This run uses the ASAP7 PDK with modified .lib files. The gates' delay, capacitance and power values were changed, so the results differ from those of the original ASAP7. The other PDK files (.lef, .gds, wire RC) are unchanged.

--- config.mk ---
export PLATFORM = asap7
export DESIGN_NAME = layer_compositor
export DESIGN_NICKNAME = d
export VERILOG_FILES = /design/src/rtl/lc_pkg.sv /design/src/rtl/lc_priority_enc.sv /design/src/rtl/layer_compositor.sv
export SDC_FILE = /design/constraint.sdc
export NUM_CORES = 1
export LEC_CHECK = 0
export ABC_AREA = 1
export BUFFER_PORTS_ARGS = -buffer_cell BUFx2_ASAP7_75t_R
export CAP_MARGIN = 20
export CORE_MARGIN = 1
export CORE_UTILIZATION = 66
export CORNER = WC
export CTS_CLUSTER_DIAMETER = 30
export DETAILED_ROUTE_END_ITERATION = 8
export PLACE_DENSITY_LB_ADDON = 0.12
export SYNTH_ARGS = -nofsm -noshare
export SYNTH_HDL_FRONTEND = slang
export SYNTH_HIERARCHICAL = 1
export SYNTH_MINIMUM_KEEP_SIZE = 0
export SYNTH_SLANG_ARGS = --single-unit
export TNS_END_PERCENT = 100
export WC_NLDM_LIB_FILES = /design/modified/asap7sc7p5t_AO_RVT_SS_nldm_211120.lib /design/modified/asap7sc7p5t_INVBUF_RVT_SS_nldm_220122.lib /design/modified/asap7sc7p5t_OA_RVT_SS_nldm_211120.lib /design/modified/asap7sc7p5t_SIMPLE_RVT_SS_nldm_211120.lib /design/modified/asap7sc7p5t_SEQ_RVT_SS_nldm_220123.lib
--- constraint.sdc ---
# times in ps, capacitances in fF
create_clock -name clk -period 666 [get_ports clk]
set_input_delay 99.9 -clock clk [delete_from_list [all_inputs] [get_ports clk]]
set_output_delay 99.9 -clock clk [all_outputs]
set_load 2 [all_outputs]
--- src/rtl/lc_pkg.sv ---
// Shared constants for the layer compositor: colour layout, the background
// index convention and the default palette colours used by the game.
package lc_pkg;

  localparam int unsigned LC_COLOR_W = 4;
  localparam int unsigned LC_RGB_W   = 3 * LC_COLOR_W;

  // Channel offsets inside a packed {R,G,B} word
  localparam int unsigned LC_R_OFF = 2 * LC_COLOR_W;
  localparam int unsigned LC_G_OFF = LC_COLOR_W;
  localparam int unsigned LC_B_OFF = 0;

  localparam logic [LC_RGB_W-1:0] LC_BG_RESET      = 12'h111;
  localparam logic [LC_RGB_W-1:0] LC_FLASH_COLOR   = 12'h444;
  localparam logic [LC_RGB_W-1:0] LC_CYAN_COLLIDER = 12'h0EE;
  localparam logic [LC_RGB_W-1:0] LC_RED_TRIGGER   = 12'hF33;
  localparam logic [LC_RGB_W-1:0] LC_PLAYER        = 12'h26F;

  // The background palette entry sits just past the last layer
  function automatic int unsigned lc_bg_index(input int unsigned num_layers);
    return num_layers;
  endfunction

endpackage

--- src/rtl/lc_priority_enc.sv ---
// Lowest-set-bit encoder: layer 0 has the highest priority.
module lc_priority_enc
  import lc_pkg::*;
#(
  parameter int unsigned NUM_LAYERS = 8,
  parameter int unsigned ADDR_W     = $clog2(NUM_LAYERS + 1)
) (
  input  logic [NUM_LAYERS-1:0] i_hit,
  output logic [ADDR_W-1:0]     o_idx,
  output logic                  o_no_hit
);

  // Scan from the top so the lowest set bit is the last one written
  always_comb begin
    o_idx = '0;
    for (int i = int'(NUM_LAYERS) - 1; i >= 0; i--) begin
      if (i_hit[i]) o_idx = ADDR_W'(i);
    end
  end

  assign o_no_hit = ~|i_hit;

endmodule

--- src/rtl/layer_compositor.sv ---
// Pipelined VGA layer compositor: priority select of layer hits, double-
// buffered palette lookup committed at frame start, frame-counted background
// flash. Fixed 2 pix_en tick latency from inputs to RGB.
// Optional build macro LAYER_COMPOSITOR_CLIP_EN adds clip_region/clip_mask
// to suppress selected layers outside the game display.
module layer_compositor
  import lc_pkg::*;
#(
  parameter int unsigned          NUM_LAYERS   = 8,
  parameter int unsigned          COLOR_W      = LC_COLOR_W,
  parameter int unsigned          FLASH_FRAMES = 8,
  parameter logic [3*COLOR_W-1:0] FLASH_COLOR  = LC_FLASH_COLOR,
  parameter logic [3*COLOR_W-1:0] BG_RESET     = LC_BG_RESET,
  parameter int unsigned          ADDR_W       = $clog2(NUM_LAYERS + 1)
) (
  input  logic                   clk,
  input  logic                   reset,
  input  logic                   pix_en,
  input  logic                   frame_start,
  input  logic                   blank,
  input  logic [NUM_LAYERS-1:0]  layer_hit,
`ifdef LAYER_COMPOSITOR_CLIP_EN
  input  logic                   clip_region,
  input  logic [NUM_LAYERS-1:0]  clip_mask,
`endif
  input  logic                   cfg_we,
  input  logic [ADDR_W-1:0]      cfg_addr,
  input  logic [3*COLOR_W-1:0]   cfg_data,
  output logic                   cfg_ready,
  output logic                   cfg_err,
  input  logic                   flash_req,
  output logic                   flash_active,
  output logic [COLOR_W-1:0]     red,
  output logic [COLOR_W-1:0]     green,
  output logic [COLOR_W-1:0]     blue
);

  localparam int unsigned RGB_W   = 3 * COLOR_W;
  localparam int unsigned BG_IDX  = lc_bg_index(NUM_LAYERS);
  localparam int unsigned NUM_ENT = NUM_LAYERS + 1;
  localparam logic [ADDR_W-1:0] BG_ADDR = ADDR_W'(BG_IDX);

  logic [NUM_LAYERS-1:0] w_hit;
  logic [ADDR_W-1:0]     w_enc_idx;
  logic                  w_no_hit;
  logic                  w_cfg_acc;
  logic                  w_addr_ok;
  logic                  w_flash_on;

  logic [ADDR_W-1:0]     r_idx_q;
  logic                  r_blank_q;
  logic [RGB_W-1:0]      r_rgb;
  logic [RGB_W-1:0]      r_shadow [NUM_ENT];
  logic [RGB_W-1:0]      r_active [NUM_ENT];
  logic [7:0]            r_flash_cnt;
  logic                  r_cfg_rdy;
  logic                  r_cfg_err;

`ifdef LAYER_COMPOSITOR_CLIP_EN
  assign w_hit = layer_hit & ~(clip_mask & {NUM_LAYERS{clip_region}});
`else
  assign w_hit = layer_hit;
`endif

  lc_priority_enc #(
    .NUM_LAYERS (NUM_LAYERS),
    .ADDR_W     (ADDR_W)
  ) u_enc (
    .i_hit    (w_hit),
    .o_idx    (w_enc_idx),
    .o_no_hit (w_no_hit)
  );

  // Writes stall during the commit cycle so shadow and active never race
  assign cfg_ready  = r_cfg_rdy & ~frame_start;
  assign w_cfg_acc  = cfg_we & cfg_ready;
  assign w_addr_ok  = (cfg_addr <= BG_ADDR);
  assign w_flash_on = (r_flash_cnt != 8'd0) && r_flash_cnt[0];

  // Stage 1: resolve the winning layer index and delay blank
  always_ff @(posedge clk) begin
    if (!reset) begin
      r_idx_q   <= '0;
      r_blank_q <= 1'b0;
    end else if (pix_en) begin
      r_idx_q   <= w_no_hit ? BG_ADDR : w_enc_idx;
      r_blank_q <= blank;
    end
  end

  // Stage 2: palette lookup, flash override on background, blanking
  always_ff @(posedge clk) begin
    if (!reset) begin
      r_rgb <= '0;
    end else if (pix_en) begin
      if (r_blank_q)                            r_rgb <= '0;
      else if (r_idx_q == BG_ADDR && w_flash_on) r_rgb <= FLASH_COLOR;
      else                                      r_rgb <= r_active[r_idx_q];
    end
  end

  // Config handshake: ready comes up one cycle after reset, error pulse
  always_ff @(posedge clk) begin
    if (!reset) begin
      r_cfg_rdy <= 1'b0;
      r_cfg_err <= 1'b0;
    end else begin
      r_cfg_rdy <= 1'b1;
      r_cfg_err <= w_cfg_acc & ~w_addr_ok;
    end
  end

  // Palette: writes land in the shadow, whole shadow copied at frame start
  always_ff @(posedge clk) begin
    if (!reset) begin
      for (int unsigned i = 0; i < NUM_ENT; i++) begin
        r_shadow[i] <= (i == BG_IDX) ? BG_RESET : '0;
        r_active[i] <= (i == BG_IDX) ? BG_RESET : '0;
      end
    end else begin
      if (w_cfg_acc && w_addr_ok) r_shadow[cfg_addr] <= cfg_data;
      if (frame_start) begin
        for (int unsigned i = 0; i < NUM_ENT; i++) r_active[i] <= r_shadow[i];
      end
    end
  end

  // Flash counter: reload on request, otherwise count frames down to zero
  always_ff @(posedge clk) begin
    if (!reset)                                  r_flash_cnt <= 8'd0;
    else if (flash_req)                          r_flash_cnt <= 8'(FLASH_FRAMES);
    else if (frame_start && r_flash_cnt != 8'd0) r_flash_cnt <= r_flash_cnt - 8'd1;
  end

  assign flash_active = (r_flash_cnt != 8'd0);
  assign cfg_err      = r_cfg_err;
  assign red          = r_rgb[2*COLOR_W +: COLOR_W];
  assign green        = r_rgb[COLOR_W +: COLOR_W];
  assign blue         = r_rgb[0 +: COLOR_W];

endmodule
--- asap7_excerpts/config.mk ---
# From asap7/config.mk (excerpt)
# A value set with ?= is a default, which the design's own settings replace.
export DONT_USE_CELLS          = *x1p*_ASAP7* *xp*_ASAP7*
export DONT_USE_CELLS          += SDF* ICG*
export IO_PLACER_H             ?= M4
export IO_PLACER_V             ?= M5
export PLACE_DENSITY ?= 0.60
export MIN_ROUTING_LAYER       ?= M2
export MIN_CLK_ROUTING_LAYER   ?= M4
export MAX_ROUTING_LAYER       ?= M7
--- asap7_excerpts/tech.lef ---
# From asap7/lef/asap7_tech_1x_201209.lef (excerpt)
LAYER M2
  TYPE ROUTING ;
  DIRECTION HORIZONTAL ;
  WIDTH 0.018 ;
  PITCH 0.045 0.036 ;
END M2
LAYER M3
  TYPE ROUTING ;
  DIRECTION VERTICAL ;
  PITCH 0.036 ;
  WIDTH 0.018 ;
END M3
LAYER M4
  TYPE ROUTING ;
  DIRECTION HORIZONTAL ;
  PITCH 0.048 ;
  WIDTH 0.024 ;
END M4
LAYER M5
  TYPE ROUTING ;
  DIRECTION VERTICAL ;
  PITCH 0.048 ;
  WIDTH 0.024 ;
END M5
LAYER M6
  TYPE ROUTING ;
  DIRECTION HORIZONTAL ;
  PITCH 0.064 ;
  WIDTH 0.032 ;
END M6
LAYER M7
  TYPE ROUTING ;
  DIRECTION VERTICAL ;
  PITCH 0.064 ;
  WIDTH 0.032 ;
  TYPE ROUTING ;
  DIRECTION VERTICAL ;
END M7
# From asap7/lef/asap7sc7p5t_28_R_1x_220121a.lef (excerpt)
SITE asap7sc7p5t
  CLASS CORE ;
  SIZE 0.054 BY 0.270 ;
END asap7sc7p5t
--- asap7_excerpts/setRC.tcl ---
# From asap7/setRC.tcl (excerpt)
# kohm/um and fF/um, for estimates until the routed wires are extracted.
set_layer_rc -layer M2 -resistance 4.62311E-02 -capacitance 1.84542E-01
set_layer_rc -layer M3 -resistance 3.63251E-02 -capacitance 1.53955E-01
set_layer_rc -layer M4 -resistance 2.03083E-02 -capacitance 1.89434E-01
set_layer_rc -layer M5 -resistance 1.93005E-02 -capacitance 1.71593E-01
set_layer_rc -layer M6 -resistance 1.18619E-02 -capacitance 1.76146E-01
set_layer_rc -layer M7 -resistance 1.25311E-02 -capacitance 1.47030E-01
set_wire_rc -signal -resistance 3.23151E-02 -capacitance 1.73323E-01
set_wire_rc -clock -resistance 5.13971E-02 -capacitance 1.44549E-01
--- asap7_excerpts/modified/cells.lib ---
/* modified .lib (not the original values) */
/* Excerpt of the modified library that the flow read. It holds, for a selection of cell families,
   the type with the most instances after synthesis of the first run. Some cells of the worst setup
   path after layout of the first run are included. Some of that path's arcs have their delay table,
   with only the index points near the path's slews and loads. Further tables are examples, with
   their first few index points only. All files have the units and conditions of the first. Other
   cells, attributes and tables are omitted. */
/* /design/modified/asap7sc7p5t_AO_RVT_SS_nldm_211120.lib (modified) */
library (asap7sc7p5t_AO_RVT_SS_nldm_211120) {
  delay_model : table_lookup;
  capacitive_load_unit (1,ff);
  leakage_power_unit : "1pW";
  time_unit : "1ps";
  voltage_unit : "1V";
  nom_voltage : 0.63;
  lu_table_template (delay_template_7x7_x1) {
    variable_1 : input_net_transition;
    variable_2 : total_output_net_capacitance;
  }
  power_lut_template (power_template_7x7_x1) {
    variable_1 : input_transition_time;
    variable_2 : total_output_net_capacitance;
  }
  cell (AO22x1_ASAP7_75t_R) {
    area : 0.13122;
    leakage_power () {
      value : 1419.51;
    }
    pin (Y) {
      direction : output;
      function : "(A1 * A2) + (B1 * B2)";
      max_capacitance : 46.08;
      timing () {
        related_pin : "A1";
        timing_sense : positive_unate;
        timing_type : combinational;
        cell_rise (delay_template_7x7_x1) {
          index_1 ("5, 10, 20");
          index_2 ("0.72, 1.44");
          values ( \
            "28.2129, 33.4677", \
            "29.4684, 34.7227", \
            "31.8629, 37.1115" \
          );
        }
      }
      internal_power () {
        related_pin : "B2";
        when : "(!A1 * !A2 * B1)";
        rise_power (power_template_7x7_x1) {
          index_1 ("5, 10, 20");
          index_2 ("0.72, 1.44, 2.88");
          values ( \
            "0.121026, 0.12554, 0.129448", \
            "0.11874, 0.122978, 0.126949", \
            "0.114775, 0.118412, 0.12237" \
          );
        }
      }
    }
    pin (A1) {
      direction : input;
      capacitance : 0.396053;
    }
    pin (A2) {
      direction : input;
      capacitance : 0.433974;
    }
    pin (B1) {
      direction : input;
      capacitance : 0.421583;
    }
    pin (B2) {
      direction : input;
      capacitance : 0.450734;
    }
  }
}
/* /design/modified/asap7sc7p5t_INVBUF_RVT_SS_nldm_220122.lib (modified) */
library (asap7sc7p5t_INVBUF_RVT_SS_nldm_211120) {
  lu_table_template (delay_template_7x7_x1) {
    variable_1 : input_net_transition;
    variable_2 : total_output_net_capacitance;
  }
  power_lut_template (power_template_7x7_x1) {
    variable_1 : input_transition_time;
    variable_2 : total_output_net_capacitance;
  }
  cell (BUFx2_ASAP7_75t_R) {
    area : 0.0729;
    leakage_power () {
      value : 2432.81;
    }
    pin (Y) {
      direction : output;
      function : "A";
      max_capacitance : 92.16;
      timing () {
        related_pin : "A";
        timing_sense : positive_unate;
        timing_type : combinational;
        cell_fall (delay_template_7x7_x1) {
          index_1 ("20, 40, 80");
          index_2 ("1.44, 2.88, 5.76");
          values ( \
            "33.6176, 38.3591, 46.4173", \
            "40.789, 45.5384, 53.5646", \
            "52.1078, 57.172, 65.5071" \
          );
        }
      }
    }
    pin (A) {
      direction : input;
      capacitance : 0.49637;
    }
  }
  cell (INVx1_ASAP7_75t_R) {
    area : 0.04374;
    leakage_power () {
      value : 1209.24;
    }
    pin (Y) {
      direction : output;
      function : "!A";
      max_capacitance : 46.08;
      timing () {
        related_pin : "A";
        timing_sense : negative_unate;
        timing_type : combinational;
        cell_fall (delay_template_7x7_x1) {
          index_1 ("10, 20, 40");
          index_2 ("0.72, 1.44, 2.88");
          values ( \
            "17.467, 23.4465, 35.6898", \
            "23.1791, 30.038, 42.2101", \
            "31.2554, 40.9483, 55.5481" \
          );
        }
      }
      internal_power () {
        related_pin : "A";
        rise_power (power_template_7x7_x1) {
          index_1 ("5, 10");
          index_2 ("0.72, 1.44");
          values ( \
            "0.11026, 0.111962", \
            "0.107108, 0.109534" \
          );
        }
      }
    }
    pin (A) {
      direction : input;
      capacitance : 0.601917;
    }
  }
}
/* /design/modified/asap7sc7p5t_OA_RVT_SS_nldm_211120.lib (modified) */
library (asap7sc7p5t_OA_RVT_SS_nldm_211120) {
  lu_table_template (delay_template_7x7_x1) {
    variable_1 : input_net_transition;
    variable_2 : total_output_net_capacitance;
  }
  cell (OAI21x1_ASAP7_75t_R) {
    area : 0.11664;
    leakage_power () {
      value : 2462.88;
    }
    pin (Y) {
      direction : output;
      function : "(!A1 * !A2) + (!B)";
      max_capacitance : 46.08;
      timing () {
        related_pin : "A1";
        timing_sense : negative_unate;
        timing_type : combinational;
        cell_rise (delay_template_7x7_x1) {
          index_1 ("5, 10");
          index_2 ("0.72, 1.44");
          values ( \
            "17.53, 22.9544", \
            "19.1666, 24.5652" \
          );
        }
      }
    }
    pin (A1) {
      direction : input;
      capacitance : 1.0488;
    }
    pin (A2) {
      direction : input;
      capacitance : 0.891854;
    }
    pin (B) {
      direction : input;
      capacitance : 1.19091;
    }
  }
}
/* /design/modified/asap7sc7p5t_SIMPLE_RVT_SS_nldm_211120.lib (modified) */
library (asap7sc7p5t_SIMPLE_RVT_SS_nldm_211120) {
  lu_table_template (delay_template_7x7_x1) {
    variable_1 : input_net_transition;
    variable_2 : total_output_net_capacitance;
  }
  cell (AND3x1_ASAP7_75t_R) {
    area : 0.08748;
    leakage_power () {
      value : 1221.32;
    }
    pin (Y) {
      direction : output;
      function : "(A * B * C)";
      max_capacitance : 46.08;
      timing () {
        related_pin : "A";
        timing_sense : positive_unate;
        timing_type : combinational;
        cell_rise (delay_template_7x7_x1) {
          index_1 ("40, 80, 160");
          index_2 ("1.44, 2.88, 5.76");
          values ( \
            "43.7677, 53.0747, 70.3401", \
            "52.1116, 61.6854, 79.0528", \
            "64.0402, 73.8013, 91.2166" \
          );
        }
      }
    }
    pin (A) {
      direction : input;
      capacitance : 0.592561;
    }
    pin (B) {
      direction : input;
      capacitance : 0.552024;
    }
    pin (C) {
      direction : input;
      capacitance : 0.55117;
    }
  }
  cell (NAND2x1_ASAP7_75t_R) {
    area : 0.08748;
    leakage_power () {
      value : 1203.48;
    }
    pin (Y) {
      direction : output;
      function : "(!A) + (!B)";
      max_capacitance : 46.08;
      timing () {
        related_pin : "A";
        timing_sense : negative_unate;
        timing_type : combinational;
        cell_rise (delay_template_7x7_x1) {
          index_1 ("5, 10, 20");
          index_2 ("0.72, 1.44, 2.88");
          values ( \
            "16.7568, 22.0701, 32.4729", \
            "18.5974, 23.9564, 34.4023", \
            "22.5576, 27.8841, 38.3304" \
          );
        }
      }
    }
    pin (A) {
      direction : input;
      capacitance : 0.906401;
    }
    pin (B) {
      direction : input;
      capacitance : 0.905955;
    }
  }
  cell (NOR2x1_ASAP7_75t_R) {
    area : 0.08748;
    leakage_power () {
      value : 1785.34;
    }
    pin (Y) {
      direction : output;
      function : "(!A * !B)";
      max_capacitance : 46.08;
      timing () {
        related_pin : "A";
        timing_sense : negative_unate;
        timing_type : combinational;
        cell_rise (delay_template_7x7_x1) {
          index_1 ("5, 10, 20");
          index_2 ("0.72, 1.44");
          values ( \
            "14.7814, 19.7105", \
            "16.5114, 21.4771", \
            "19.5063, 24.5091" \
          );
        }
      }
    }
    pin (A) {
      direction : input;
      capacitance : 0.893195;
    }
    pin (B) {
      direction : input;
      capacitance : 0.907871;
    }
  }
  cell (TIELOx1_ASAP7_75t_R) {
    area : 0.04374;
    leakage_power () {
      value : 1.8412;
    }
    pin (L) {
      direction : output;
      function : "0";
    }
  }
  cell (XNOR2x2_ASAP7_75t_R) {
    area : 0.16038;
    leakage_power () {
      value : 3739.15;
    }
    pin (Y) {
      direction : output;
      function : "(A * B) + (!A * !B)";
      max_capacitance : 92.16;
      timing () {
        related_pin : "A";
        timing_sense : positive_unate;
        timing_type : combinational;
        when : "B";
        cell_rise (delay_template_7x7_x1) {
          index_1 ("5, 10");
          index_2 ("1.44, 2.88");
          values ( \
            "30.6146, 36.2645", \
            "31.8851, 37.5371" \
          );
        }
      }
    }
    pin (A) {
      direction : input;
      capacitance : 0.929257;
    }
    pin (B) {
      direction : input;
      capacitance : 0.884555;
    }
  }
}
/* /design/modified/asap7sc7p5t_SEQ_RVT_SS_nldm_220123.lib (modified) */
library (asap7sc7p5t_SEQ_RVT_SS_nldm_220123) {
  lu_table_template (delay_template_7x7) {
    variable_1 : input_net_transition;
    variable_2 : total_output_net_capacitance;
  }
  power_lut_template (passive_power_template_7x1) {
    variable_1 : input_transition_time;
  }
  cell (DFFHQNx1_ASAP7_75t_R) {
    area : 0.2916;
    leakage_power () {
      value : 4879.77;
    }
    pin (QN) {
      direction : output;
      function : "IQN";
      max_capacitance : 46.08;
      timing () {
        related_pin : "CLK";
        timing_sense : non_unate;
        timing_type : rising_edge;
        cell_rise (delay_template_7x7) {
          index_1 ("10, 20, 40");
          index_2 ("1.44, 2.88, 5.76");
          values ( \
            "84.6034, 98.1229, 120.919", \
            "88.5727, 102.087, 124.892", \
            "95.9148, 109.429, 132.23" \
          );
        }
      }
    }
    pin (CLK) {
      direction : input;
      capacitance : 0.513634;
      internal_power () {
        when : "(!D * !QN)";
        fall_power (passive_power_template_7x1) {
          index_1 ("5, 10");
          values ( \
            "0.62731, 0.624387" \
          );
        }
      }
    }
    pin (D) {
      direction : input;
      capacitance : 0.603435;
    }
    ff (IQN,IQNN) {
      clocked_on : "CLK";
      next_state : "!D";
    }
  }
}
Results with the modified .lib:
* Use of the excerpt's cells after synthesis of the first run
** Instances and area
- INVx1 :: number 269, area 11.766 µm²
- DFFHQNx1 :: number 247, area 72.025 µm²
- AO22x1 :: number 110, area 14.434 µm²
- NAND2x1 :: number 87, area 7.611 µm²
- NOR2x1 :: number 86, area 7.523 µm²
- BUFx2 :: number 61, area 4.447 µm²
- AND3x1 :: number 37, area 3.237 µm²
- OAI21x1 :: number 32, area 3.732 µm²
- XNOR2x2 :: number 1, area 0.160 µm²
- TIELOx1 :: number 1, area 0.044 µm²
- other types (23) :: number 294, area 31.493 µm²
- all cells :: number 1225, area 156.473 µm²

* Worst setup path after layout of the first run, arc by arc
Extracted parasitics: loads include the wires, and delays are computed at the effective capacitance, not at the whole load.
** Launch
- Kind :: reg2out
- Clock arrival at the launching flip-flop :: 134.9 ps
** Arc by arc
- DFFHQNx1 :: timing arc CLK->QN, edge in and out rise->rise, input wire delay 0.0 ps, input transition 22.1 ps, output load 3.57 fF, cell delay 108.2 ps, output arrival 243.1 ps
- AND3x1 :: timing arc A->Y, edge in and out rise->rise, input wire delay 0.1 ps, input transition 74.8 ps, output load 3.41 fF, cell delay 63.6 ps, output arrival 306.8 ps
- AND2x2 :: timing arc B->Y, edge in and out rise->rise, input wire delay 0.4 ps, input transition 54.0 ps, output load 3.13 fF, cell delay 44.5 ps, output arrival 351.7 ps
- AND2x2 :: timing arc B->Y, edge in and out rise->rise, input wire delay 0.2 ps, input transition 28.3 ps, output load 0.64 fF, cell delay 29.4 ps, output arrival 381.3 ps
- INVx1 :: timing arc A->Y, edge in and out rise->fall, input wire delay 0.0 ps, input transition 12.0 ps, output load 1.30 fF, cell delay 23.5 ps, output arrival 404.9 ps
- BUFx2 :: timing arc A->Y, edge in and out fall->fall, input wire delay 0.1 ps, input transition 28.8 ps, output load 2.11 fF, cell delay 38.9 ps, output arrival 443.8 ps
** End of the path
- Arrival :: 444.1 ps
- Data required time :: 566.1 ps
- Slack :: 122.0 ps

Results with the modified .lib:
==> metrics.md, run 1 <==
| Metric | Value |
|---|---|
| Final setup violation count | `0` |
| Unrepaired setup endpoints after global routing | `false` |
| Worst-path clk slew | `22 ps` |
| Global placer's final weighted congestion | `between 0.5 and 0.6` |
| # diodes | `0` |
| Post-route insts no fill | `1362` |
| Slew Viols, Final | `0` |
| Initial Util | `67.5%` |
| Crit end category | `primary output` |
| Netlist cell types | `33` |
| Critical path launch point type | `register` |
| Final antenna-violating net count | `0` |
| Tot Pwr | `between 800 and 900 uW` |
| Post-DP HPWL | `about 1900 um` |
| Number of H-tree levels | `2` |
| GRT Residual Overflow | `0` |
| Final Skew | `about 11 ps` |
| Fin area | `~170 um^2` |
| Mapped Nets | `1256` |
| Worst-path fanout max | `5` |
| Top Ports | `46` |
| Period minus WS final | `about 540 ps` |
| Count leader, synth | `INVx1` |
| DR vias | `9714` |
| CP endpoint | `flash_active` |
| P_leak | `~2600 nW` |
| Wire per inst | `around 2.1 um` |
| Critical path class | `register to primary output` |
| Slowest-stage cell, CP | `DFFHQNx1` |
| Register area share after synthesis | `46.0%` |
| Die Width | `roughly 17 um` |
| Vias in the first global route | `8786` |
| Area Overhead vs Synth | `5.68%` |
| Placed cells | `between 1000 and 1500` |
| Placeable Area | `about 230 um^2` |
| Die Footprint | `303 um^2` |
| Largest cells by area after synthesis | `DFFHQNx1 46%, AO22x1 9.2%, AOI21x1 7.8%, INVx1 7.5%, AO21x1 5.0%` |
| Worst-Margin Slew | `between 200 and 300 ps` |
| DR DRC count | `0` |
| Deepest clock path buffer count | `3` |
| FF-to-FF path depth | `8` |
| Post-DP Area | `between 150 and 200 um^2` |
| DR iter-0 viols | `191` |
| Slew headroom | `18.8%` |
| Reg2Reg Setup Slack | `196 ps` |
| Max Freq | `about 1800 MHz` |
| HP Class | `primary input to register` |
| Setup TNS | `0 ps` |
| PwrDens | `just over 5000 mW/mm^2` |
| Most frequent CP cell | `AND2x2` |
| Period utilization | `81.7%` |
| Port buffer count | `45` |
| Worst Path Required | `between 500 and 600 ps` |
| Syn avg cell area | `0.128 um^2` |
| CTS tree | `built` |
| Maximum vdd drop | `between 2 and 2.5 mV` |
| Hold Vio Cnt, Final | `0` |
| Top cell type by total area after synthesis | `DFFHQNx1` |
| Hold Path Depth | `2` |
| Post-synth ARST share | `0%` |
| CP startpoint | `r_flash_cnt[0]$_SDFFE_PP0P_` |
| Vias per cell | `7.13` |
| All-Layer GR Usage | `between 10% and 20%` |
| Crit path DAT | `about 440 ps` |
| Largest net degree at the start of global routing | `109` |
| Post-Syn Instances | `between 1000 and 1500` |
| Capturing point of the worst reg2reg path | `r_rgb[7]$_SDFFE_PN0P_` |
| Post-synth top flop | `DFFHQNx1` |
| Yosys top cell area share | `a little under half` |
| Yosys reg bits | `247` |
| Mapped Area | `roughly 160 um^2` |
| Critical path, cell by cell | `AND3x1 -> AND2x2 -> AND2x2 -> INVx1 -> BUFx2` |
| Fin nets | `about 1300` |
| Root Driver | `BUFx4` |
| Sink Count | `approximately 250` |
| Worst-Skew Late Latency | `137 ps` |
| Total CTS buffers | `34` |
| Crit path largest cell delay | `108 ps` |
| Overall routed net length | `between 2000 and 3000 um` |
| Die height | `17.4 um` |
| Most instantiated cells after synthesis | `269 x INVx1, 247 x DFFHQNx1, 110 x AO22x1` |
| Floorplan row count | `56` |
| First-pass GRT wire length | `roughly 4600 um` |
| Drt pass-1 iters | `4` |
| Outcome | `completed` |
| Ys Warns | `40` |
| Fraction of layout cells with a size suffix above 1 | `between 10% and 20%` |
| Max-Cap Viols | `0` |
==> worst max-delay path, delay by kind of cell, from the launching register on <==
family        cells  cell delay, ps
simple gates      3             137
flops             1             108
buf+inv           2              62
==> per-layer routing <==
layer | global-route usage [%] | up-vias | routed length, um
M1 | - | 3907 | -
M2 | 29.8 | 5227 | 1150
M3 | 23.9 | 518 | 1420
M4 | 2.21 | 62 | 305
M5 | 2.17 | 0 | 52
M6 | 0 | 0 | 0
M7 | 0 | - | 0
==> worst min-delay path by stage <==
stage / start / endpoint / slack [ps]
finish: frame_start / r_flash_cnt[7]$_SDFFE_PP0P_ / 13
global route: frame_start / r_flash_cnt[7]$_SDFFE_PP0P_ / 8
detailed placement: r_flash_cnt[7]$_SDFFE_PP0P_ / r_flash_cnt[7]$_SDFFE_PP0P_ / 86
global placement: r_flash_cnt[7]$_SDFFE_PP0P_ / r_flash_cnt[7]$_SDFFE_PP0P_ / 85
CTS: frame_start / r_flash_cnt[7]$_SDFFE_PP0P_ / 10
floorplan: r_flash_cnt[7]$_SDFFE_PP0P_ / r_flash_cnt[7]$_SDFFE_PP0P_ / 82
==> repair_timing <==
| action | in CTS | in global routing |
|---|---|---|
| gates resized for setup | 0 | 0 |
| hold buffers | 1 | 0 |
| endpoints found under the setup margin | 0 | 0 |
| endpoints found under the hold margin | 1 | 0 |
| setup buffers | 0 | 0 |
==> power breakdown <==
part / total [mW] / switching (mW) / internal [mW]
clock: 0.306 / 0.126 / 0.179
combinational: 0.0575 / 0.0364 / 0.0197
sequential: 0.489 / 0.00192 / 0.486
total: 0.852 / 0.164 / 0.685
==> state kept, by name, indices dropped and copies added, names as in the netlist, named ones only <==
| signal | cells |
|---|---|
| r_cfg_rdy | 1 |
| r_shadow | 108 |
| r_idx_q | 4 |
| r_blank_q | 1 |
| r_rgb | 12 |
| r_active | 108 |
| r_flash_cnt | 8 |
| cfg_err | 1 |
==> through the flow <==
| step | util [%] | hold WS [ps] | setup slack, ps |
|---|---|---|---|
| 3_5_place_dp | 67.8 | 85.5 | 113 |
| 6_report | 71.3 | 12.5 | 122 |
| 2_1_floorplan | - | 81.7 | 244 |
| 3_3_place_gp | 67.8 | 84.7 | 121 |
| 4_1_cts | 71.3 | 10.3 | 118 |
| 5_1_grt | 71.3 | 7.81 | 100 |
==> cells in the final DEF (no fill, tap or decap), drive strengths merged <==
| cell | netlist | routed |
|---|---|---|
| AND2 | 28 | 28 |
| AND3 | 40 | 40 |
| AND4 | 1 | 1 |
| AO21 | 90 | 90 |
| AO22 | 120 | 120 |
| AO32 | 9 | 9 |
| AOI21 | 105 | 105 |
| AOI211 | 1 | 1 |
| AOI22 | 6 | 6 |
| AOI221 | 1 | 1 |
| BUF | 83 | 108 |
| DFFHQN | 247 | 247 |
| INV | 275 | 275 |
| NAND2 | 88 | 88 |
| NAND3 | 3 | 3 |
| NOR2 | 89 | 89 |
| OA21 | 4 | 4 |
| OA211 | 1 | 1 |
| OAI21 | 32 | 32 |
| TIELO | 1 | 1 |
| XNOR2 | 1 | 1 |
==> logic make-up after synthesis <==
kind of cell | count (synthesis) | synth area share [%]
other | 1 | 0.0280
buffers and inverters | 358 | 12.2
xor gates and xnor gates | 1 | 0.102
and+or+nand+nor | 249 | 14.5
AOI/OAI and AO/OA | 369 | 27.2
DFF | 247 | 46.0
==> cell type report <==
class                   count  area (um^2)
flip-flops and latches    247         72.1
inverters                 275         12.2
multi-input cells         619         65.4
fillers                  1257         66.5
tie cells                   1       0.0437
well taps                 112         3.27
clock buffers              54         8.02
repair buffers             54         4.34
No activity file was read; power rests on OpenSTA's default activity.
==> run 2, diff against run 1 <==
--- a/config.mk
+++ b/config.mk
@@ -5,11 +5,11 @@
 export SDC_FILE = /design/constraint.sdc
 export NUM_CORES = 1
 export LEC_CHECK = 0
-export ABC_AREA = 1
+export ABC_AREA = 0
 export BUFFER_PORTS_ARGS = -buffer_cell BUFx2_ASAP7_75t_R
 export CAP_MARGIN = 20
 export CORE_MARGIN = 1
-export CORE_UTILIZATION = 66
+export CORE_UTILIZATION = 56
 export CORNER = WC
 export CTS_CLUSTER_DIAMETER = 30
 export DETAILED_ROUTE_END_ITERATION = 8
==> constraint.sdc (replaced) <==
# times in ps, capacitances in fF
create_clock -name clk -period 482 [get_ports clk]
set_input_delay 72.3 -clock clk [delete_from_list [all_inputs] [get_ports clk]]
set_output_delay 72.3 -clock clk [all_outputs]
set_load 2 [all_outputs]
Results with the modified .lib:
==> metrics.md, run 2 <==
| Metric | Value |
|---|---|
| Post-Syn Instances | `1310 (+6.9%)` |
| Maximum vdd drop | `2.72 mV (+28%)` |
| Area taken by multi-input logic gates | `67.3 um^2 (+2.9%)` |
| Worst-Skew Late Latency | `137 ps (about the same)` |
| # resized after CTS | `0 (unchanged)` |
| Ys Warns | `40 (unchanged)` |
| Die Footprint | `362 um^2 (+20%)` |
| Worst-Margin Slew | `224 ps (-36.1 ps)` |
| CTS tree | `built` |
| Critical path, cell by cell | `OR4x2 -> OR5x1 -> BUFx6f -> AND3x1 -> AOI21x1` |
| First-pass GRT wire length | `4990 um (+8.9%)` |
| Fin nets | `1289 (+2.1%)` |
| Top delay family on crit path | `simple AND/OR/NAND/NOR gates` |
| Worst-path fanout max | `12 (+7)` |
| Setup WS post-layout | `-5.42 ps (-127 ps)` |
| Critical path class | `register to register` |
| Mapped Nets | `1341 (+6.8%)` |
| DR iter-0 viols | `328 (+72%)` |
| Final antenna-violating net count | `0 (unchanged)` |
| Final setup violation count | `3 (+3)` |
| Crit end category | `register` |
| Most instantiated cells after synthesis | `247 x DFFHQNx1, 200 x BUFx2, 169 x INVx1` |
| Initial Util | `57.2% (-10 points)` |
| Tot Pwr | `1.25 mW (+47%)` |
| Outcome | `finished, violations left` |
| Global placer's final weighted congestion | `0.565 (-0.74%)` |
| Die height | `19.0 um (+9.4%)` |
| Fillers | `1514 (+20%)` |
| Top cell type by total area after synthesis | `DFFHQNx1` |
| Fin area | `169 um^2 (+2.4%)` |
| Largest net degree at the start of global routing | `89 (-18%)` |
| Mapped Area | `162 um^2 (+3.7%)` |
| Dpl ws | `-49.8 ps (-163 ps)` |
| Worst Path Required | `588 ps (+22 ps)` |
| DR vias | `10500 (+8.0%)` |
| Die Width | `19.0 um (+9.4%)` |
| Top Ports | `46 (unchanged)` |
| Placeable Area | `284 um^2 (+22%)` |
| Port buffer count | `45 (unchanged)` |
| Unrepaired setup endpoints after global routing | `true` |
| Slew Viols, Final | `0 (unchanged)` |
| Deepest clock path buffer count | `3 (unchanged)` |
| FF-to-FF path depth | `5 (-3)` |
| Largest cells by area after synthesis | `DFFHQNx1 44%, BUFx2 9.0%, OA211x2 9.0%, NAND2x1 8.1%, AND3x1 5.8%` |
| Root Driver | `BUFx4` |
| Vias per cell | `7.49 (+5.0%)` |
| Fraction of layout cells with a size suffix above 1 | `33.9% (+20 points)` |
| Critical path launch point type | `register` |
| Vias in the first global route | `9076 (+3.3%)` |
| DR DRC count | `0 (unchanged)` |
| Overall routed net length | `3260 um (+12%)` |
| Post-synth top flop | `DFFHQNx1` |
| Slowest-stage cell, CP | `OR5x1` |
| Hold Path Depth | `3 (+1)` |
| Count leader, synth | `DFFHQNx1` |
| Drt pass-1 iters | `4 (unchanged)` |
| # diodes | `0 (unchanged)` |
| Post-DP HPWL | `2120 um (+12%)` |
| Most frequent cells in the layout | `246 x DFFHQNx1, 168 x INVx1, 151 x NAND2x1` |
| Total CTS buffers | `34 (unchanged)` |
| Area Overhead vs Synth | `4.32%` |
| Register Area | `72.1 um^2 (about the same)` |
| Yosys top cell area share | `44.4% (-1.7 points)` |
| Crit path buf inv count | `1 (-1)` |
| Wire per inst | `2.33 um (+8.6%)` |
| Yosys reg bits | `247 (unchanged)` |
| Max Freq | `a little over 2000 MHz` |
| Crit path largest cell delay | `136 ps (+28 ps)` |
| Period utilization | `101%` |
| Worst-path clk slew | `23 ps (about the same)` |
| Netlist cell types | `35 (+6.1%)` |
| Final core occ | `59.7% (-12 points)` |
| All-Layer GR Usage | `10.8% (-1.1 points)` |
| Hold Vio Cnt, Final | `0 (unchanged)` |
| Critical path depth | `5 (unchanged)` |
| Largest registers | `r_active x108, r_shadow x108, r_rgb x12` |
| Setup TNS | `-11.2 ps (-11.2 ps)` |
| Post-synth ARST share | `0% (unchanged)` |
| Crit path DAT | `593 ps (+149 ps)` |
| Max-Cap Viols | `0 (unchanged)` |
| Final Skew | `9.14 ps (-1.36 ps)` |
| Post-DP Area | `160 um^2 (+1.5%)` |
| Register area share after synthesis | `44.4% (-1.7 points)` |
| Floorplan row count | `62 (+11%)` |
| Number of H-tree levels | `2 (unchanged)` |
| Syn avg cell area | `0.124 um^2 (-3.0%)` |
| P_leak | `2850 nW (+8.0%)` |
| Commonest non-fill, non-tap cell in the layout | `DFFHQNx1` |
| HP Class | `primary input to register` |
| Period minus WS final | `between 400 and 500 ps` |
| Slew headroom | `30.1% (+11 points)` |
| PwrDens | `7410 mW/mm^2 (+44%)` |
| Failing checks | `setup timing` |
| Sink Count | `247 (unchanged)` |
| GRT Residual Overflow | `0 (unchanged)` |
-- run 2: changes by cell type in the layout (fill, tap and decap cells not counted), sizes merged, moves of 10 or more --
cell / previous run / this run
OA211: 1 / 125
AO22: 120 / 0
INV: 275 / 173
AOI21: 105 / 6
NOR2: 89 / 11
AND3: 40 / 108
BUF: 108 / 171
NAND2: 88 / 151
OA21: 4 / 51
AO21: 90 / 127
OAI21: 32 / 12
OR3: 0 / 16
OR4: 0 / 10
-- run 2: cell families after synthesis --
kind of cell | synth area share [%]
buffers and inverters | 14.2
AOI/OAI and AO/OA | 22.4
and+or+nand+nor | 18.6
DFF | 44.4
xor gates and xnor gates | 0.395
other | 0.0269
-- run 2: layer usage --
layer  global-route usage, %  wire (um)  vias to the layer above  share of wire [%]
M1                         -          -                     4141                  -
M2                      28.7       1450                     5738                 44
M3                      19.9       1470                      552                 45
M4                      2.48        294                       56                9.0
M5                      1.61         51                        0                1.6
M6                         0          0                        0                  0
M7                         0          0                        -                  0
-- run 2: worst reg2reg max path: cells and delay by family, from the launching register on --
family / cells / stage delay, ps
and+or+nand+nor: 3 / 302
DFF: 1 / 88
buffers and inverters: 1 / 47
AOI/OAI and AO/OA: 1 / 19
-- run 2: final timing paths --
check,slack (ps),endpoint,start
worst min register to register,108,r_active[8][4]$_SDFFCE_PN1P_,r_active[8][4]$_SDFFCE_PN1P_
worst max-delay path,-5,r_shadow[8][8]$_SDFFCE_PN1P_,r_cfg_rdy$_DFF_P_
worst max register to register,-5,r_shadow[8][8]$_SDFFCE_PN1P_,r_cfg_rdy$_DFF_P_
worst min-delay path,7,r_shadow[6][4]$_SDFFCE_PN0P_,cfg_data[4]
-- run 2: layout make-up --
cell class	instances	share of cell area (%)
multi-input cells	684	39.7
flip-flops and latches	247	42.6
clock buffers	54	4.74
repair buffers	117	6.22
inverters	173	4.61
well taps	124	2.14
tie cells	1	0.0258
-- run 2: per-stage QoR --
step / cells / hold slack (ps)
finish: 1400 / 7.21
global route: 1400 / 1.76
CTS: 1396 / 3.78
detailed placement: 1324 / 107
global placement: 1324 / 106
floorplan: 1310 / 55.0
-- run 2: where the power goes --
| group | switching (mW) | internal (mW) |
|---|---|---|
| sequential | 0.00874 | 0.688 |
| clock | 0.178 | 0.248 |
| combinational | 0.0565 | 0.0718 |
-- run 2: what timing repair did --
item                                    in CTS  in global routing
pin swaps                                    5                  5
endpoints found under the hold margin       93                  5
hold buffers                                15                  2
endpoints found under the setup margin      61                 56
cloned                                       1                  1
setup buffers                                2                  2
==> run 3, diff against run 2 <==
--- a/config.mk
+++ b/config.mk
@@ -13,7 +13,7 @@
 export CORNER = WC
 export CTS_CLUSTER_DIAMETER = 30
 export DETAILED_ROUTE_END_ITERATION = 8
-export PLACE_DENSITY_LB_ADDON = 0.12
+export PLACE_DENSITY_LB_ADDON = 0.25
 export SYNTH_ARGS = -nofsm -noshare
 export SYNTH_HDL_FRONTEND = slang
 export SYNTH_HIERARCHICAL = 1
Results with the modified .lib:
==> metrics.md, run 3 (same netlist as run 2, synthesis figures left out) <==
| Metric | Value |
|---|---|
| Unrepaired setup endpoints after global routing | `true` |
| PwrDens | `7400 mW/mm^2 (about the same)` |
| DR iter-0 viols | `335 (+2.1%)` |
| Reg2Reg Setup Slack | `-11 ps (-6 ps)` |
| Initial Util | `57.2% (unchanged)` |
| Port buffer count | `45 (unchanged)` |
| DR vias | `10600 (+0.69%)` |
| Slew Viols, Final | `0 (unchanged)` |
| Wire length on M4 | `333 um (+13%)` |
| Worst Path Required | `610 ps (+22 ps)` |
| Deepest clock path buffer count | `3 (unchanged)` |
| Largest net degree at the start of global routing | `113 (+27%)` |
| Slew headroom | `19.5% (-11 points)` |
| Die Width | `19.0 um (unchanged)` |
| Root Driver | `BUFx4` |
| # diodes | `0 (unchanged)` |
| GRT Residual Overflow | `0 (unchanged)` |
| Critical path, cell by cell | `OR4x2 -> OR5x1 -> BUFx6f -> AND3x1 -> AO21x2` |
| All-Layer GR Usage | `10.4% (-0.39 points)` |
| Final antenna-violating net count | `0 (unchanged)` |
| Sink Count | `247 (unchanged)` |
| Hold Vio Cnt, Final | `0 (unchanged)` |
| Crit path largest cell delay | `139 ps (+3 ps)` |
| Commonest non-fill, non-tap cell in the layout | `DFFHQNx1` |
| Die height | `19.0 um (unchanged)` |
| First-pass GRT wire length | `4870 um (-2.4%)` |
| Fraction of layout cells with a size suffix above 1 | `34.7% (+0.80 points)` |
| Failing checks | `setup timing` |
| Setup WS post-layout | `-11.4 ps (-5.96 ps)` |
| Floorplan row count | `62 (unchanged)` |
| Final Skew | `9.86 ps (+0.720 ps)` |
| M3 WL | `1420 um (-3.8%)` |
| Worst-path fanout max | `12 (unchanged)` |
| Area Overhead vs Synth | `5.24%` |
| M2 WL | `1350 um (-6.8%)` |
| CTS tree | `built` |
| Maximum vdd drop | `2.35 mV (-14%)` |
| Worst-Skew Late Latency | `139 ps (+2 ps)` |
| Worst-path clk slew | `23 ps (about the same)` |
| Post-DP Area | `161 um^2 (+0.79%)` |
| Fin area | `171 um^2 (+0.88%)` |
| Period minus WS final | `493 ps (+5.96 ps)` |
| Post-DP HPWL | `2080 um (-1.8%)` |
| Vias in the first global route | `9174 (+1.1%)` |
| P_leak | `2900 nW (+1.8%)` |
| Number of H-tree levels | `2 (unchanged)` |
| Vias per cell | `7.47 (-0.31%)` |
| Drt pass-1 iters | `4 (unchanged)` |
| DR top layer | `M5` |
| DR DRC count | `0 (unchanged)` |
| Total CTS buffers | `34 (unchanged)` |
| Period utilization | `102% (+1.2 points)` |
| Max-Cap Viols | `0 (unchanged)` |
| Critical path launch point type | `register` |
| Most frequent cells in the layout | `246 x DFFHQNx1, 168 x INVx1, 151 x NAND2x1` |
| Crit path buf inv count | `1 (unchanged)` |
| Worst-Margin Slew | `258 ps (+34.0 ps)` |
| Top Ports | `46 (unchanged)` |
| Global placer's final weighted congestion | `0.577 (+2.2%)` |
| Placeable Area | `284 um^2 (unchanged)` |
| Outcome | `finished, violations left` |
| HP Class | `primary input to register` |
| Final core occ | `60.2% (+0.52 points)` |
| Critical path class | `register to register` |
| Final setup violation count | `41 (+38)` |
| Crit path DAT | `622 ps (+28 ps)` |
| Slowest-stage cell, CP | `OR5x1` |
| Crit end category | `register` |
| Overall routed net length | `3140 um (-3.7%)` |
| Die Footprint | `362 um^2 (unchanged)` |
| Wire per inst | `2.22 um (-4.6%)` |
| Max Freq | `2030 MHz (-1.2%)` |
| Fin nets | `1299 (+0.78%)` |
| Top delay family on crit path | `simple AND/OR/NAND/NOR gates` |
| Largest registers | `r_active x108, r_shadow x108, r_rgb x12` |
run 3: cell count changes in the layout (fill, tap and decap cells not counted):
cell     before  now
BUFx6f       24   31
BUFx3        35   40
INVx3         1    5
BUFx8        32   29
AND4x1        9    8
AND4x2        1    2
BUFx12f       0    1
BUFx4        19   18
INVx4         0    1
run 3: worst reg2reg max path, delay by kind of cell, from the launching register on:
family,cells,stage delay [ps]
buffers and inverters,1,48
DFF,1,91
AOI/OAI and AO/OA,1,35
and+or+nand+nor,3,308
run 3: worst paths after layout:
check             cells after the start                      endpoint                    startpoint
setup / recovery                      5  r_shadow[1][6]$_SDFFCE_PN0P_             r_cfg_rdy$_DFF_P_
hold / removal                        3  r_shadow[6][4]$_SDFFCE_PN0P_                   cfg_data[4]
setup reg to reg                      5  r_shadow[1][6]$_SDFFCE_PN0P_             r_cfg_rdy$_DFF_P_
hold reg to reg                       2  r_active[8][0]$_SDFFCE_PN1P_  r_active[8][0]$_SDFFCE_PN1P_
run 3: layout make-up:
cell class / count / area [um^2]
multi-input cells: 684 / 67.3
repair buffers: 127 / 11.7
clock inverters: 5 / 0.379
well taps: 124 / 3.62
tie cells: 1 / 0.0437
fillers: 1454 / 113
inverters: 173 / 7.80
flip-flops and latches: 247 / 72.1
clock buffers: 53 / 7.95
run 3: metal layers:
layer | global-route usage (%) | up-vias
M7 | 0 | -
M6 | 0 | 0
M5 | 1.63 | 0
M4 | 2.73 | 49
M3 | 19.3 | 578
M2 | 27.1 | 5767
M1 | - | 4165
run 3: power breakdown:
| group | leakage, nW | total [mW] | switching, mW | internal [mW] |
|---|---|---|---|---|
| clock network | 199 | 0.435 | 0.186 | 0.249 |
| logic | 1690 | 0.132 | 0.0568 | 0.0733 |
| registers | 1010 | 0.698 | 0.00895 | 0.688 |
| total | 2900 | 1.26 | 0.251 | 1.01 |
run 3: through the flow:
stage	setup WS [ps]	total power, mW	hold WS, ps	cells	setup TNS, ps
3_5_place_dp	-46.7	0.848	108	1335	-3024
4_1_cts	-14.2	1.27	0.887	1410	-230
5_1_grt	-18.4	1.29	0.831	1414	-544
2_1_floorplan	-43.0	0.837	55.0	1310	-2255
3_3_place_gp	-45.0	0.847	106	1335	-2975
6_report	-11.4	1.26	7.78	1414	-206
run 3: repair_timing:
action,in CTS,in global routing
endpoints found under the hold margin,99,6
gates resized for setup,1,0
pin swaps,4,4
hold buffers,15,3
endpoints found under the setup margin,55,60
setup buffers,1,1
cloned,1,0
